==> src/rtl/exec_pkg.sv <==
// Shared types and constants for the picoMIPS run-control sequencer.
package exec_pkg;

  typedef enum logic [2:0] {
    IDLE  = 3'd0,
    RUN   = 3'd1,
    STEP  = 3'd2,
    PAUSE = 3'd3,
    DONE  = 3'd4
  } exec_state_t;

  localparam logic [2:0] HALT_OP_DEFAULT = 3'b111;

endpackage

==> src/rtl/exec_ctrl_btn_sync.sv <==
// Two-flop synchronizer plus rising-edge detector for an asynchronous pushbutton.
// A held button yields exactly one single-cycle pulse.
module btn_sync (
  input  logic clk,
  input  logic nreset,
  input  logic btn,
  output logic pulse
);

  logic meta;
  logic sync;
  logic prev;

  always_ff @(posedge clk) begin
    if (!nreset) begin
      meta <= 1'b0;
      sync <= 1'b0;
      prev <= 1'b0;
    end else begin
      meta <= btn;
      sync <= meta;
      prev <= sync;
    end
  end

  assign pulse = sync & ~prev;

endmodule

==> src/rtl/exec_ctrl.sv <==
// Run-control sequencer for picoMIPS: gates execution via cpu_en and counts executed instructions.
// Optional breakpoint support is compiled in when BREAKPOINT_EN is defined.
module exec_ctrl
  import exec_pkg::*;
#(
  parameter int         Psize   = 5,
  parameter int         CNTW    = 16,
  parameter logic [2:0] HALT_OP = HALT_OP_DEFAULT
) (
  input  logic             clk,
  input  logic             nreset,
  input  logic             run_btn,
  input  logic             step_btn,
  input  logic             halt_req,
  input  logic [Psize-1:0] pc_addr,
  input  logic [2:0]       opcode,
  input  logic [Psize-1:0] bp_addr,
  input  logic             bp_valid,
  output logic             cpu_en,
  output logic [2:0]       state,
  output logic             halted,
  output logic [CNTW-1:0]  instr_count
);

  exec_state_t st;
  logic        run_pulse;
  logic        step_pulse;
  logic        is_halt;
  logic        bp_stop;
  logic        stop;

  btn_sync u_run_sync (
    .clk    (clk),
    .nreset (nreset),
    .btn    (run_btn),
    .pulse  (run_pulse)
  );

  btn_sync u_step_sync (
    .clk    (clk),
    .nreset (nreset),
    .btn    (step_btn),
    .pulse  (step_pulse)
  );

  assign is_halt = (opcode == HALT_OP);

`ifdef BREAKPOINT_EN
  logic bp_skip;
  logic bp_hit;

  assign bp_hit  = bp_valid & (pc_addr == bp_addr);
  assign bp_stop = bp_hit & ~bp_skip;

  // Resuming from PAUSE lets the instruction sitting on the breakpoint execute once.
  always_ff @(posedge clk) begin
    if (!nreset) begin
      bp_skip <= 1'b0;
    end else if (st == PAUSE && run_pulse) begin
      bp_skip <= 1'b1;
    end else if (st == RUN && cpu_en) begin
      bp_skip <= 1'b0;
    end
  end
`else
  logic unused_bp;

  assign unused_bp = ^{bp_valid, bp_addr, pc_addr};
  assign bp_stop   = 1'b0;
`endif

  assign stop  = halt_req | is_halt | bp_stop;
  assign state = st;

  always_comb begin
    cpu_en = 1'b0;
    case (st)
      RUN:     cpu_en = ~stop;
      STEP:    cpu_en = ~is_halt;
      default: cpu_en = 1'b0;
    endcase
  end

  always_ff @(posedge clk) begin
    if (!nreset) begin
      st     <= IDLE;
      halted <= 1'b0;
    end else begin
      case (st)
        IDLE, PAUSE: begin
          if (run_pulse) begin
            st     <= RUN;
            halted <= 1'b0;
          end else if (step_pulse) begin
            st     <= STEP;
            halted <= 1'b0;
          end
        end
        RUN: begin
          if (is_halt) begin
            st     <= DONE;
            halted <= 1'b1;
          end else if (stop) begin
            st     <= PAUSE;
            halted <= 1'b1;
          end
        end
        // Single-step ignores pause requests and breakpoints; only HALT matters.
        STEP: begin
          st     <= is_halt ? DONE : PAUSE;
          halted <= 1'b1;
        end
        DONE: begin
          st     <= DONE;
          halted <= 1'b1;
        end
        default: begin
          st     <= IDLE;
          halted <= 1'b0;
        end
      endcase
    end
  end

  always_ff @(posedge clk) begin
    if (!nreset) begin
      instr_count <= '0;
    end else if (cpu_en && (instr_count != {CNTW{1'b1}})) begin
      instr_count <= instr_count + 1'b1;
    end
  end

endmodule
==> config.mk <==
export PLATFORM = asap7
export DESIGN_NAME = exec_ctrl
export DESIGN_NICKNAME = d
export VERILOG_FILES = /design/src/rtl/exec_pkg.sv /design/src/rtl/exec_ctrl_btn_sync.sv /design/src/rtl/exec_ctrl.sv
export SDC_FILE = /design/constraint.sdc
export NUM_CORES = 1
export LEC_CHECK = 0
export BUFFER_PORTS_ARGS = -buffer_cell BUFx2_ASAP7_75t_R
export CORE_UTILIZATION = 45
export CORNER = WC
export CTS_CLUSTER_DIAMETER = 20
export DETAILED_ROUTE_END_ITERATION = 10
export PLACE_DENSITY = 0.7
export SKIP_CTS_REPAIR_TIMING = 1
export SYNTH_ARGS = -nofsm -noshare
export SYNTH_HDL_FRONTEND = slang
export SYNTH_SLANG_ARGS = --single-unit
==> constraint.sdc <==
# times in ps, capacitances in fF
create_clock -name clk -period 580 [get_ports clk]
set_clock_uncertainty 5 [all_clocks]
set_input_delay 174 -clock clk [delete_from_list [all_inputs] [get_ports clk]]
set_output_delay 174 -clock clk [all_outputs]
set_load 2 [all_outputs]
# Yosys cells after proc, flatten, opt, wreduce, memory -nomap -nowiden
# Cells that the tools add are included.
totals:
  regBits: 26
  input_bits: 19
  out_inout_bits: 21
  wordCells: 42
op_classes:
  addsub: 1
  n_eq_ne: 8
  mux: 12
  bitwise_logic: 7
  reduce_logical: 5
ops:
  columns: ["cell", "count"]
  rows:
  - ["$add A16 B1 Y16 const B", 1]
  - ["$ne A16 B16 Y1 const B", 1]
  - ["$mux W3", 5]
  - ["$pmux W3 S4", 1]
  - ["$eq A3 B2 Y1 const B", 2]
  - ["$eq A3 B3 Y1 const B", 2]
  - ["$ne A3 B3 Y1 const B", 2]
  - ["$mux W1", 4]
  - ["$not A1 Y1", 4]
  - ["$reduce_or A2 Y1", 2]
  - ["$eq A3 B1 Y1 const B", 1]
  - ["$logic_not A3 Y1", 1]
  - ["$pmux W1 S3", 1]
  - ["$and A1 B1 Y1", 2]
  - ["$pmux W1 S2", 1]
  - ["$reduce_and A2 Y1", 1]
  - ["$logic_and A1 B1 Y1", 1]
  - ["$or A1 B1 Y1", 1]

# Logic depth before layout (Yosys ltp)
# Gate-level depths: netlist of run 1.
depth:
  ltp_word: 5
  mapped_depth: 8

# Cells and area by module
# A second synthesis of run 1 with hierarchy kept.
unflattened:
  hier_cells: 157
  area_unflattened_um2: 20.222
modules_own_cells:
  columns: ["mod", "instances", "cells_each", "area_each_um2", "seq_area_each_um2"]
  rows:
  - ["exec_ctrl", 1, 139, 17.102, 5.832]
  - ["btn_sync", 2, 9, 1.560, 0.875]

# Least setup slack after synthesis of run 1
# No wires, ideal clock.
synth_path:
  kind: "input port to output port"
  start: "in opcode[2]"
  end: "out cpu_en"
  t_arrival_ps: 279.3
  required_ps: 401.0
  setup_slack_ps: 121.7
  cell_stages: 3
  cell_sequence: "NAND3x1 AND2x2 OA21x2"
synth_via:
  elab_chain_len: 4
  word_cells_on_any_way: 5
synth_lines:
  columns: ["element", "line_no", "rtl"]
  rows:
  - ["start, declared", "exec_ctrl.sv:16", "input logic [2:0] opcode,"]
  - ["$eq A3 B3 Y1 (*)", "exec_ctrl.sv:46", "assign is_halt = (opcode == HALT_OP);"]
  - ["$or A1 B1 Y1", "exec_ctrl.sv:72", "assign stop = halt_req | is_halt | bp_stop;"]
  - ["$not A1 Y1", "exec_ctrl.sv:78", "RUN: cpu_en = ~stop;"]
  - ["$pmux W1 S2 (*)", "exec_ctrl.sv:77", "case (st)"]
  - ["end, declared", "exec_ctrl.sv:19", "output logic cpu_en,"]
# Every way passes the cells marked *; elsewhere a longest branch is shown, timed or not.

# Final worst setup path of run 1
layout_path:
  start: "reg st[0] (netlist: state[0])"
  end: "out cpu_en"
layout_via:
  elab_chain_len: 2
  word_cells_on_any_way: 3
layout_lines:
  columns: ["element", "line_no", "rtl"]
  rows:
  - ["start, declared", "exec_ctrl.sv:25", "exec_state_t st;"]
  - ["start signal, assigned", "exec_ctrl.sv:110", "st <= is_halt ? DONE : PAUSE;"]
  - ["$eq A3 B2 Y1 / $eq A3 B1 Y1 (equally long branches)", "exec_ctrl.sv:77", null]
  - ["$pmux W1 S2 (*)", "exec_ctrl.sv:77", null]
# Marks and branches as above.

==> summary.md, run 1 <==
| Metric | Value |
|---|---|
| CTS buffer count | 3 |
| First-pass GRT wire length | ~560 µm |
| Crit-path max FO | 9 |
| Worst Path Required | 401 ps |
| Delay-heaviest family, CP | flip-flops |
| CTS Sinks | 26 |
| Row count | 24 |
| CTS tree | built |
| Detailed-route via count | ~1400 |
| Final wirelength | between 300 and 400 µm |
| Clock Latency Late Sink | between 70 and 80 ps |
| Die Y | ~8.7 µm |
| Compound-cell area share of the yosys netlist | 24.8% |
| Core area | 43.0 µm² |
| Vias in the first global route | approximately 1300 |
| YS warnings | 1 |
| Full die area | about 76 µm² |
| Remaining DRCs | 0 |
| Tmin final | roughly 560 ps |
| # H-tree levels | 1 |
| Worst slew margin | between 50% and 60% |
| Fin. max-slew vios | 0 |
| Yosys cell types | 31 |
| Syn nets | 175 |
| Share of cells above drive strength 1 | between 30% and 40% |
| Final Cycle Share | between 90% and 100% |
| Antenna diodes | 0 |
| Largest family of logic cells by synthesized area | compound AO/OA/AOI/OAI gates |
| Post-synth ARST share | 0% |
| DRT M2 WL | between 100 and 150 µm |
| HP Class | reg -> reg |
| Clock buffer depth | 2 |
| Area leader, netlist | DFFHQNx1 |
| Horiz. Die Dim | around 8.7 µm |
| Area share of the largest cell type after synthesis | 37.5% |
| Remaining Overflow, GRT | 0 |
| Syn Area/Cell | around 0.13 µm² |
| Synth-to-layout area growth | 13.3% |
| Root Driver | BUFx2 |
| Pwr per Cell Area | 4940 nW/µm² |
| Hold Vio Cnt, Final | 0 |
| Initial Util | between 40% and 50% |
| Synthesized area | 20.2 µm² |
| XOR/XNOR Fraction of Synth Area | 2.38% |
| Final GP Congestion | 0.502 |
| Max Fclk | 1.79 GHz |
| # port buffers | 28 |
| WL/cell | approximately 1.5 µm |
| # IOs | 40 |
| Leakage power | 272 nW |
| Adder-cell share of the synthesized area | 0% |
| Slew @ Worst Pin | about 150 ps |
| Sequential area share after synthesis | between 30% and 40% |
| Status | completed |
| Gate Count Post-Synth | roughly 160 |
| Top_reg_cell synth | DFFHQNx1 |
| Critical path launch point type | register |
| Setup violations, final | 0 |
| M4 WL post-DR | around 23 µm |
| Top cells by area, synth | DFFHQNx1, AO21x1, INVx1 |
| TritonRoute pass-1 iters | 2 |
| Setup TNS | 0 ps |
| Synthesized flop and latch total | 26 |
| Hold Slack | around 61 ps |
| Vias/cell | 6.09 |
| Crit-path slowest cell | DFFHQNx1 |
| Iteration-0 DRC Markers | 33 |
| Maximum number of pins on one net before global-route repair | 21 |
| Post-synthesis simple-gate area fraction | 23.6% |
| RSZ-0062 raised after global routing | no |
| Crit Path Class | reg -> out |
| Final HPWL DP | ~260 µm |
| Routed wl M3 | 172 µm |
| Final #Nets | a little under 200 |
| Crit-path cells | INVx1 > AND3x1 > OA21x2 > BUFx2 |
| Arrival time worst endpoint | ~380 ps |
| Final antenna-violating net count | 0 |
| Peak supply drop | between 1 and 1.5 mV |
| Clock-pin slew on the worst setup and hold paths | 69 ps |
| CP max stage delay | between 100 and 150 ps |
| CP bufs+invs | 2 |
| Max Cap Viol | 0 |
| Worst setup EP type | primary output |
| All-Layer GR Usage | under 10% |
| Total power draw | around 0.11 mW |
## per-stage QoR
step | utilization, % | setup slack [ps] | instance area, µm² | instances
floorplan | - | 122 | 20.2 | 156
global placement | 52.4 | 58.8 | 22.5 | 221
detailed placement | 52.4 | 57.8 | 22.5 | 221
CTS | 53.2 | 20.8 | 22.9 | 225
global route | 53.2 | 6.54 | 22.9 | 225
finish | 53.2 | 21.2 | 22.9 | 225
## final timing paths
check                         startpoint                           to  slack, ps  cells after the start
min           u_run_sync.meta$_SDFF_PN0_   u_run_sync.sync$_SDFF_PN0_         61                      1
max reg2reg  instr_count[3]$_SDFFE_PN0P_  instr_count[0]$_SDFFE_PN0P_         95                      6
min reg2reg   u_run_sync.meta$_SDFF_PN0_   u_run_sync.sync$_SDFF_PN0_         61                      1
max                state[0]$_SDFFE_PN0P_                       cpu_en         21                      4
## state kept, by name, indices dropped and copies added, names as in the netlist
name	count
u_step_sync.prev	1
u_step_sync.sync	1
u_run_sync.meta	1
u_step_sync.meta	1
state	3
u_run_sync.prev	1
instr_count	16
u_run_sync.sync	1
halted	1
## worst register-to-register path: stages (launching register included)
cell and delay (ps):
DFFHQNx1 110, OR5x1 129, NOR3x2 45, AOI221x1 32
BUFx2 62, XNOR2x2 55, AND2x2 28
## kinds of logic (layout without fill, tap and decap cells)
group,Yosys count,after routing
AND/OR/NAND/NOR,48,48
XOR/XNOR,3,3
AO/OA/AOI/OAI,40,40
buffers and inverters,39,60
flip-flops,26,26
## where the power goes
part / internal, mW / total [mW] / switching, mW
combinational: 0.0210 / 0.0422 / 0.0210
clock: 0.00664 / 0.0193 / 0.0126
sequential: 0.0468 / 0.0515 / 0.00471
total: 0.0744 / 0.113 / 0.0383
## cell usage in the layout, fill, tap and decap left out, types with 2 or more instances in the layout
cell and instances:
NOR2x1 7, OA21x2 5, OA211x2 9, AO31x2 2, XNOR2x2 2, DFFHQNx1 26, AOI21x1 2, AOI221x1 2
NAND2x1 8, OR3x1 5, AOI211x1 4, AND2x2 8, OR4x1 4, AND3x1 7, INVx1 26, NOR3x1 2
AO21x1 13, BUFx2 32
## Yosys cell counts (2+ instances only)
| library cell | number |
|---|---|
| AND3x1 | 7 |
| AND2x2 | 8 |
| OA211x2 | 9 |
| BUFx6f | 4 |
| INVx1 | 26 |
| AOI21x1 | 2 |
| AOI221x1 | 2 |
| BUFx2 | 8 |
| OA21x2 | 5 |
| AOI211x1 | 4 |
| NOR2x1 | 7 |
| NAND2x1 | 8 |
| NOR3x1 | 2 |
| OR4x1 | 4 |
| AO31x2 | 2 |
| XNOR2x2 | 2 |
| AO21x1 | 13 |
| OR3x1 | 5 |
| DFFHQNx1 | 26 |
## routing by layer
| layer | share of wire (%) | track usage, % |
|---|---|---|
| M4 | 6.7 | 2.00 |
| M3 | 50 | 12.2 |
| M2 | 38 | 10.9 |
| M7 | 0 | 0 |
| M6 | 0 | 0 |
| M5 | 3.8 | 1.81 |
## area by class of cell
class	count	area [µm²]
timing repair buffer	29	2.11
multi-input combinational	91	10.2
inverter	27	1.20
clock buffer	4	0.335
sequential	26	7.58
fill	237	20.2
tap	48	1.40
No activity file was read; power rests on OpenSTA's default activity.
==> run 2, diff against run 1 <==
- CORE_MARGIN: unset -> 1.2
- RECOVER_POWER: unset -> 25
==> summary.md, run 2 (synthesis results as in run 1) <==
| Metric | Value |
|---|---|
| Total power draw | roughly 0.11 mW |
| Max reg flops | 16 |
| Switching power share of the total | 33.9% |
| Die Y | 9.10 µm |
| Final HPWL DP | between 200 and 300 µm |
| Fin. max-slew vios | 0 |
| Total placed cells including tap cells | between 200 and 250 |
| # port buffers | 28 |
| RSZ-0062 raised after global routing | no |
| Hold Vio Cnt, Final | 0 |
| Clock network fraction of total power | between 10% and 20% |
| Pwr per Cell Area | approximately 4900 nW/µm² |
| Most frequent cells in the layout | BUFx2, INVx1, DFFHQNx1 |
| Final #Nets | about 200 |
| Horiz. Die Dim | 9.10 µm |
| Root Driver | BUFx2 |
| HP Class | reg -> reg |
| Gate power share | 37.7% |
| Core area | roughly 43 µm² |
| Vias/cell | just over 6 |
| Peak supply drop | 1.39 mV |
| CP max stage delay | 136 ps |
| Synth-to-layout area growth | 13.3% |
| WL/cell | about 1.6 µm |
| Worst setup EP type | primary output |
| Max Fclk | 1.79 GHz |
| Final setup margin | ~22 ps |
| Hold Slack | about 61 ps |
| CTS buffer count | 3 |
| Seq pwr share | a little under half |
| Initial Util | a little under half |
| Detailed-route via count | 1385 |
| Sw power | about 0.038 mW |
| Crit-path slowest cell | DFFHQNx1 |
| Slew @ Worst Pin | about 140 ps |
| Max Cap Viol | 0 |
| Crit-path max FO | 9 |
| Filler instances | ~240 |
| Remaining Overflow, GRT | 0 |
| CTS Sinks | 26 |
| Tmin final | approximately 560 ps |
| Status | completed |
| Crit-path cells | INVx1 > AND3x1 > OA21x2 > BUFx2 |
| # IOs | 40 |
| Remaining DRCs | 0 |
| Final antenna-violating net count | 0 |
| Final wirelength | 352 µm |
| Share of cells above drive strength 1 | between 30% and 40% |
| Worst slew margin | a little under three fifths |
| All-Layer GR Usage | between 5 and 6% |
| Final Cell Area | between 20 and 25 µm² |
| First-pass GRT wire length | approximately 580 µm |
| Antenna diodes | 0 |
| Dpl cell area | 22.5 µm² |
| Maximum number of pins on one net before global-route repair | 21 |
| Setup violations, final | 0 |
| Critical path launch point type | register |
| Final GP Congestion | roughly 0.5 |
| Clock Latency Late Sink | roughly 75 ps |
| Final Cycle Share | 96.2% |
| Row count | 24 |
| Setup TNS | 0 ps |
| CTS tree | built |
| Clock-pin slew on the worst setup and hold paths | 66 ps |
| Utilization after layout | between 50% and 60% |
| Arrival time worst endpoint | 379 ps |
| P_int | between 0.07 and 0.08 mW |
| Final std cells w/o fill | approximately 230 |
| Top reg by flops | instr_count |
| Iteration-0 DRC Markers | between 50 and 60 |
| Crit Path Class | reg -> out |
| Full die area | 82.8 µm² |
| Vias in the first global route | 1323 |
| # H-tree levels | 1 |
| Commonest non-fill, non-tap cell in the layout | BUFx2 |
| TritonRoute pass-1 iters | 4 |
| Multi-input logic area | around 10 µm² |
| Worst Path Required | 401 ps |
| Storage element area | roughly 7.6 µm² |
| Clock buffer depth | 2 |
| Worst slack at placement | ~57 ps |
| Leakage power | ~270 nW |
-- run 2: cell counts in the layout (fill, tap and decap cells not counted) --
Identical to the previous run, type by type.
-- run 2: final timing paths --
path	start	endpoint	slack [ps]	cells past startpoint
max	state[0]$_SDFFE_PN0P_	cpu_en	22	4
min	u_run_sync.meta$_SDFF_PN0_	u_run_sync.sync$_SDFF_PN0_	61	1
max reg2reg	instr_count[0]$_SDFFE_PN0P_	instr_count[0]$_SDFFE_PN0P_	104	6
min reg2reg	u_run_sync.meta$_SDFF_PN0_	u_run_sync.sync$_SDFF_PN0_	61	1
-- run 2: area by class of cell --
| cell class | count | share of cell area, % |
|---|---|---|
| clock buffers | 4 | 1.47 |
| multi-input cells | 91 | 44.8 |
| repair buffers | 29 | 9.24 |
| well taps | 48 | 6.12 |
| flip-flops and latches | 26 | 33.1 |
| inverters | 27 | 5.23 |
-- run 2: metal layers --
metal | part of all wire, % | vias up | wire length (µm) | global-route usage (%)
M7 | 0 | - | 0 | 0
M6 | 0 | 0 | 0 | 0
M5 | 4.0 | 0 | 14 | 1.97
M4 | 8.2 | 23 | 29 | 1.89
M3 | 53 | 67 | 185 | 11.9
M2 | 35 | 729 | 122 | 11.1
M1 | - | 566 | - | -
-- run 2: power groups by stage --
stage          logic, mW  registers (mW)  clock network (mW)
3_5_place_dp      0.0423          0.0532                   0
5_1_grt           0.0448          0.0519              0.0207
2_1_floorplan     0.0408          0.0504                   0
6_report          0.0425          0.0515              0.0189
3_3_place_gp      0.0417          0.0531                   0
4_1_cts           0.0426          0.0515              0.0196
-- run 2: critical path: cells and delay by family, from the launching register on --
kind | cells | cell delay [ps]
simple gates | 1 | 54
buf+inv | 2 | 74
compound gates | 1 | 39
flops | 1 | 136
==> run 3, diff against run 2 <==
- CORE_UTILIZATION: 45 -> 40
- PLACE_DENSITY: 0.7 -> unset
- SKIP_LAST_GASP: unset -> 1
==> summary.md, run 3 (synthesis results as in run 1) <==
| Metric | Value |
|---|---|
| Share of cells above drive strength 1 | 36.7% |
| Critical path launch point type | register |
| Setup TNS | 0 ps |
| Synth-to-layout area growth | 13.6% |
| Setup violations, final | 0 |
| CTS buffer count | 3 |
| Clock network fraction of total power | between 10% and 20% |
| Max reg flops | 16 |
| HP Class | reg -> reg |
| Hold Vio Cnt, Final | 0 |
| Routed wl M3 | approximately 180 µm |
| Clock-pin slew on the worst setup and hold paths | roughly 68 ps |
| Final Cycle Share | approximately 95% |
| Leakage power | 272 nW |
| All-Layer GR Usage | under 10% |
| Crit-path max FO | 9 |
| Clock buffer depth | 2 |
| Commonest non-fill, non-tap cell in the layout | BUFx2 |
| M4 WL post-DR | about 29 µm |
| DRT M2 WL | 137 µm |
| Final #Nets | approximately 200 |
| Iteration-0 DRC Markers | 16 |
| Peak supply drop | 0.957 mV |
| Horiz. Die Dim | 9.51 µm |
| Core area | 47.4 µm² |
| Fin. max-slew vios | 0 |
| Die Y | roughly 9.5 µm |
| Gate power share | approximately 37% |
| Root Driver | BUFx2 |
| Worst slew margin | between 50% and 60% |
| Vias/cell | ~6 |
| P_int | around 0.074 mW |
| WL/cell | around 1.6 µm |
| Crit Path Class | reg -> out |
| CTS tree | built |
| Final std cells w/o fill | approximately 230 |
| Row count | 25 |
| Final GP Congestion | around 0.54 |
| Final antenna-violating net count | 0 |
| Seq pwr share | a little under half |
| Maximum number of pins on one net before global-route repair | 21 |
| # IOs | 40 |
| Worst setup EP type | primary output |
| RSZ-0062 raised after global routing | no |
| Final HPWL DP | 281 µm |
| Cells on worst reg2reg path | 6 |
| Top reg by flops | instr_count |
| Max Fclk | roughly 1.8 GHz |
| First-pass GRT wire length | between 500 and 600 µm |
| Arrival time worst endpoint | approximately 370 ps |
| # port buffers | 28 |
| Switching power share of the total | ~34% |
| Total placed cells including tap cells | 223 |
| # H-tree levels | 1 |
| Final wirelength | 366 µm |
| Most frequent cells in the layout | BUFx2, INVx1, DFFHQNx1 |
| Sw power | between 0.03 and 0.04 mW |
| Antenna diodes | 0 |
| Max Cap Viol | 0 |
| CTS Sinks | 26 |
| Vias in the first global route | approximately 1300 |
| Initial Util | between 40 and 50% |
| Clock Latency Late Sink | slightly below 80 ps |
| Remaining DRCs | 0 |
| TritonRoute pass-1 iters | 4 |
| Worst Path Required | 401 ps |
| Pwr per Cell Area | roughly 5000 nW/µm² |
| Slew @ Worst Pin | 139 ps |
| Full die area | 90.3 µm² |
| Hold path cells | 1 |
| Status | completed |
| Remaining Overflow, GRT | 0 |
| Filler instances | 237 |
| Tmin final | about 550 ps |
| Detailed-route via count | around 1400 |
[run 3: area by class of cell]
class	instances	area, µm²	share of cell area, %
well taps	50	1.46	6.36
multi-input cells	91	10.2	44.7
flip-flops and latches	26	7.58	33.1
clock buffers	4	0.335	1.46
inverters	27	1.20	5.21
repair buffers	29	2.11	9.22
[run 3: per-stage QoR]
| step | area [µm²] | total power, mW | hold slack (ps) | util (%) | setup WS [ps] |
|---|---|---|---|---|---|
| after floorplan | 20.2 | 0.0912 | 61.7 | - | 122 |
| after global placement | 22.6 | 0.0950 | 62.5 | 47.7 | 57.7 |
| after detailed placement | 22.6 | 0.0955 | 63.3 | 47.7 | 55.8 |
| after CTS | 22.9 | 0.114 | 61.9 | 48.4 | 22.9 |
| after global routing | 22.9 | 0.117 | 64.5 | 48.4 | 8.14 |
| final | 22.9 | 0.113 | 61.1 | 48.4 | 26.3 |
[run 3: path summary, 6_finish.rpt]
check                                                  from                          end  slack, ps
worst max-delay path                  state[0]$_SDFFE_PN0P_                       cpu_en         26
worst min-delay path             u_run_sync.meta$_SDFF_PN0_   u_run_sync.sync$_SDFF_PN0_         61
worst max register to register  instr_count[3]$_SDFFE_PN0P_  instr_count[0]$_SDFFE_PN0P_         89
worst min register to register   u_run_sync.meta$_SDFF_PN0_   u_run_sync.sync$_SDFF_PN0_         61
[run 3: metal layers]
layer / GRT usage [%] / part of all wire (%)
M5: 1.80 / 4.1
M3: 10.6 / 50
M2: 10.2 / 37
M6: 0 / 0
M7: 0 / 0
M4: 1.78 / 7.9
[run 3: critical path, cell delays in order (launching register included)]
cell      delay [ps]
DFFHQNx1         135
INVx1             42
AND3x1            54
OA21x2            38
BUFx2             30
[run 3: power groups by stage]
stage	Clock [mW]	Combinational [mW]	Sequential [mW]
after floorplan	0	0.0408	0.0504
after global placement	0	0.0418	0.0532
after detailed placement	0	0.0423	0.0532
after CTS	0.0198	0.0425	0.0515
after global routing	0.0209	0.0444	0.0519
final	0.0195	0.0423	0.0515
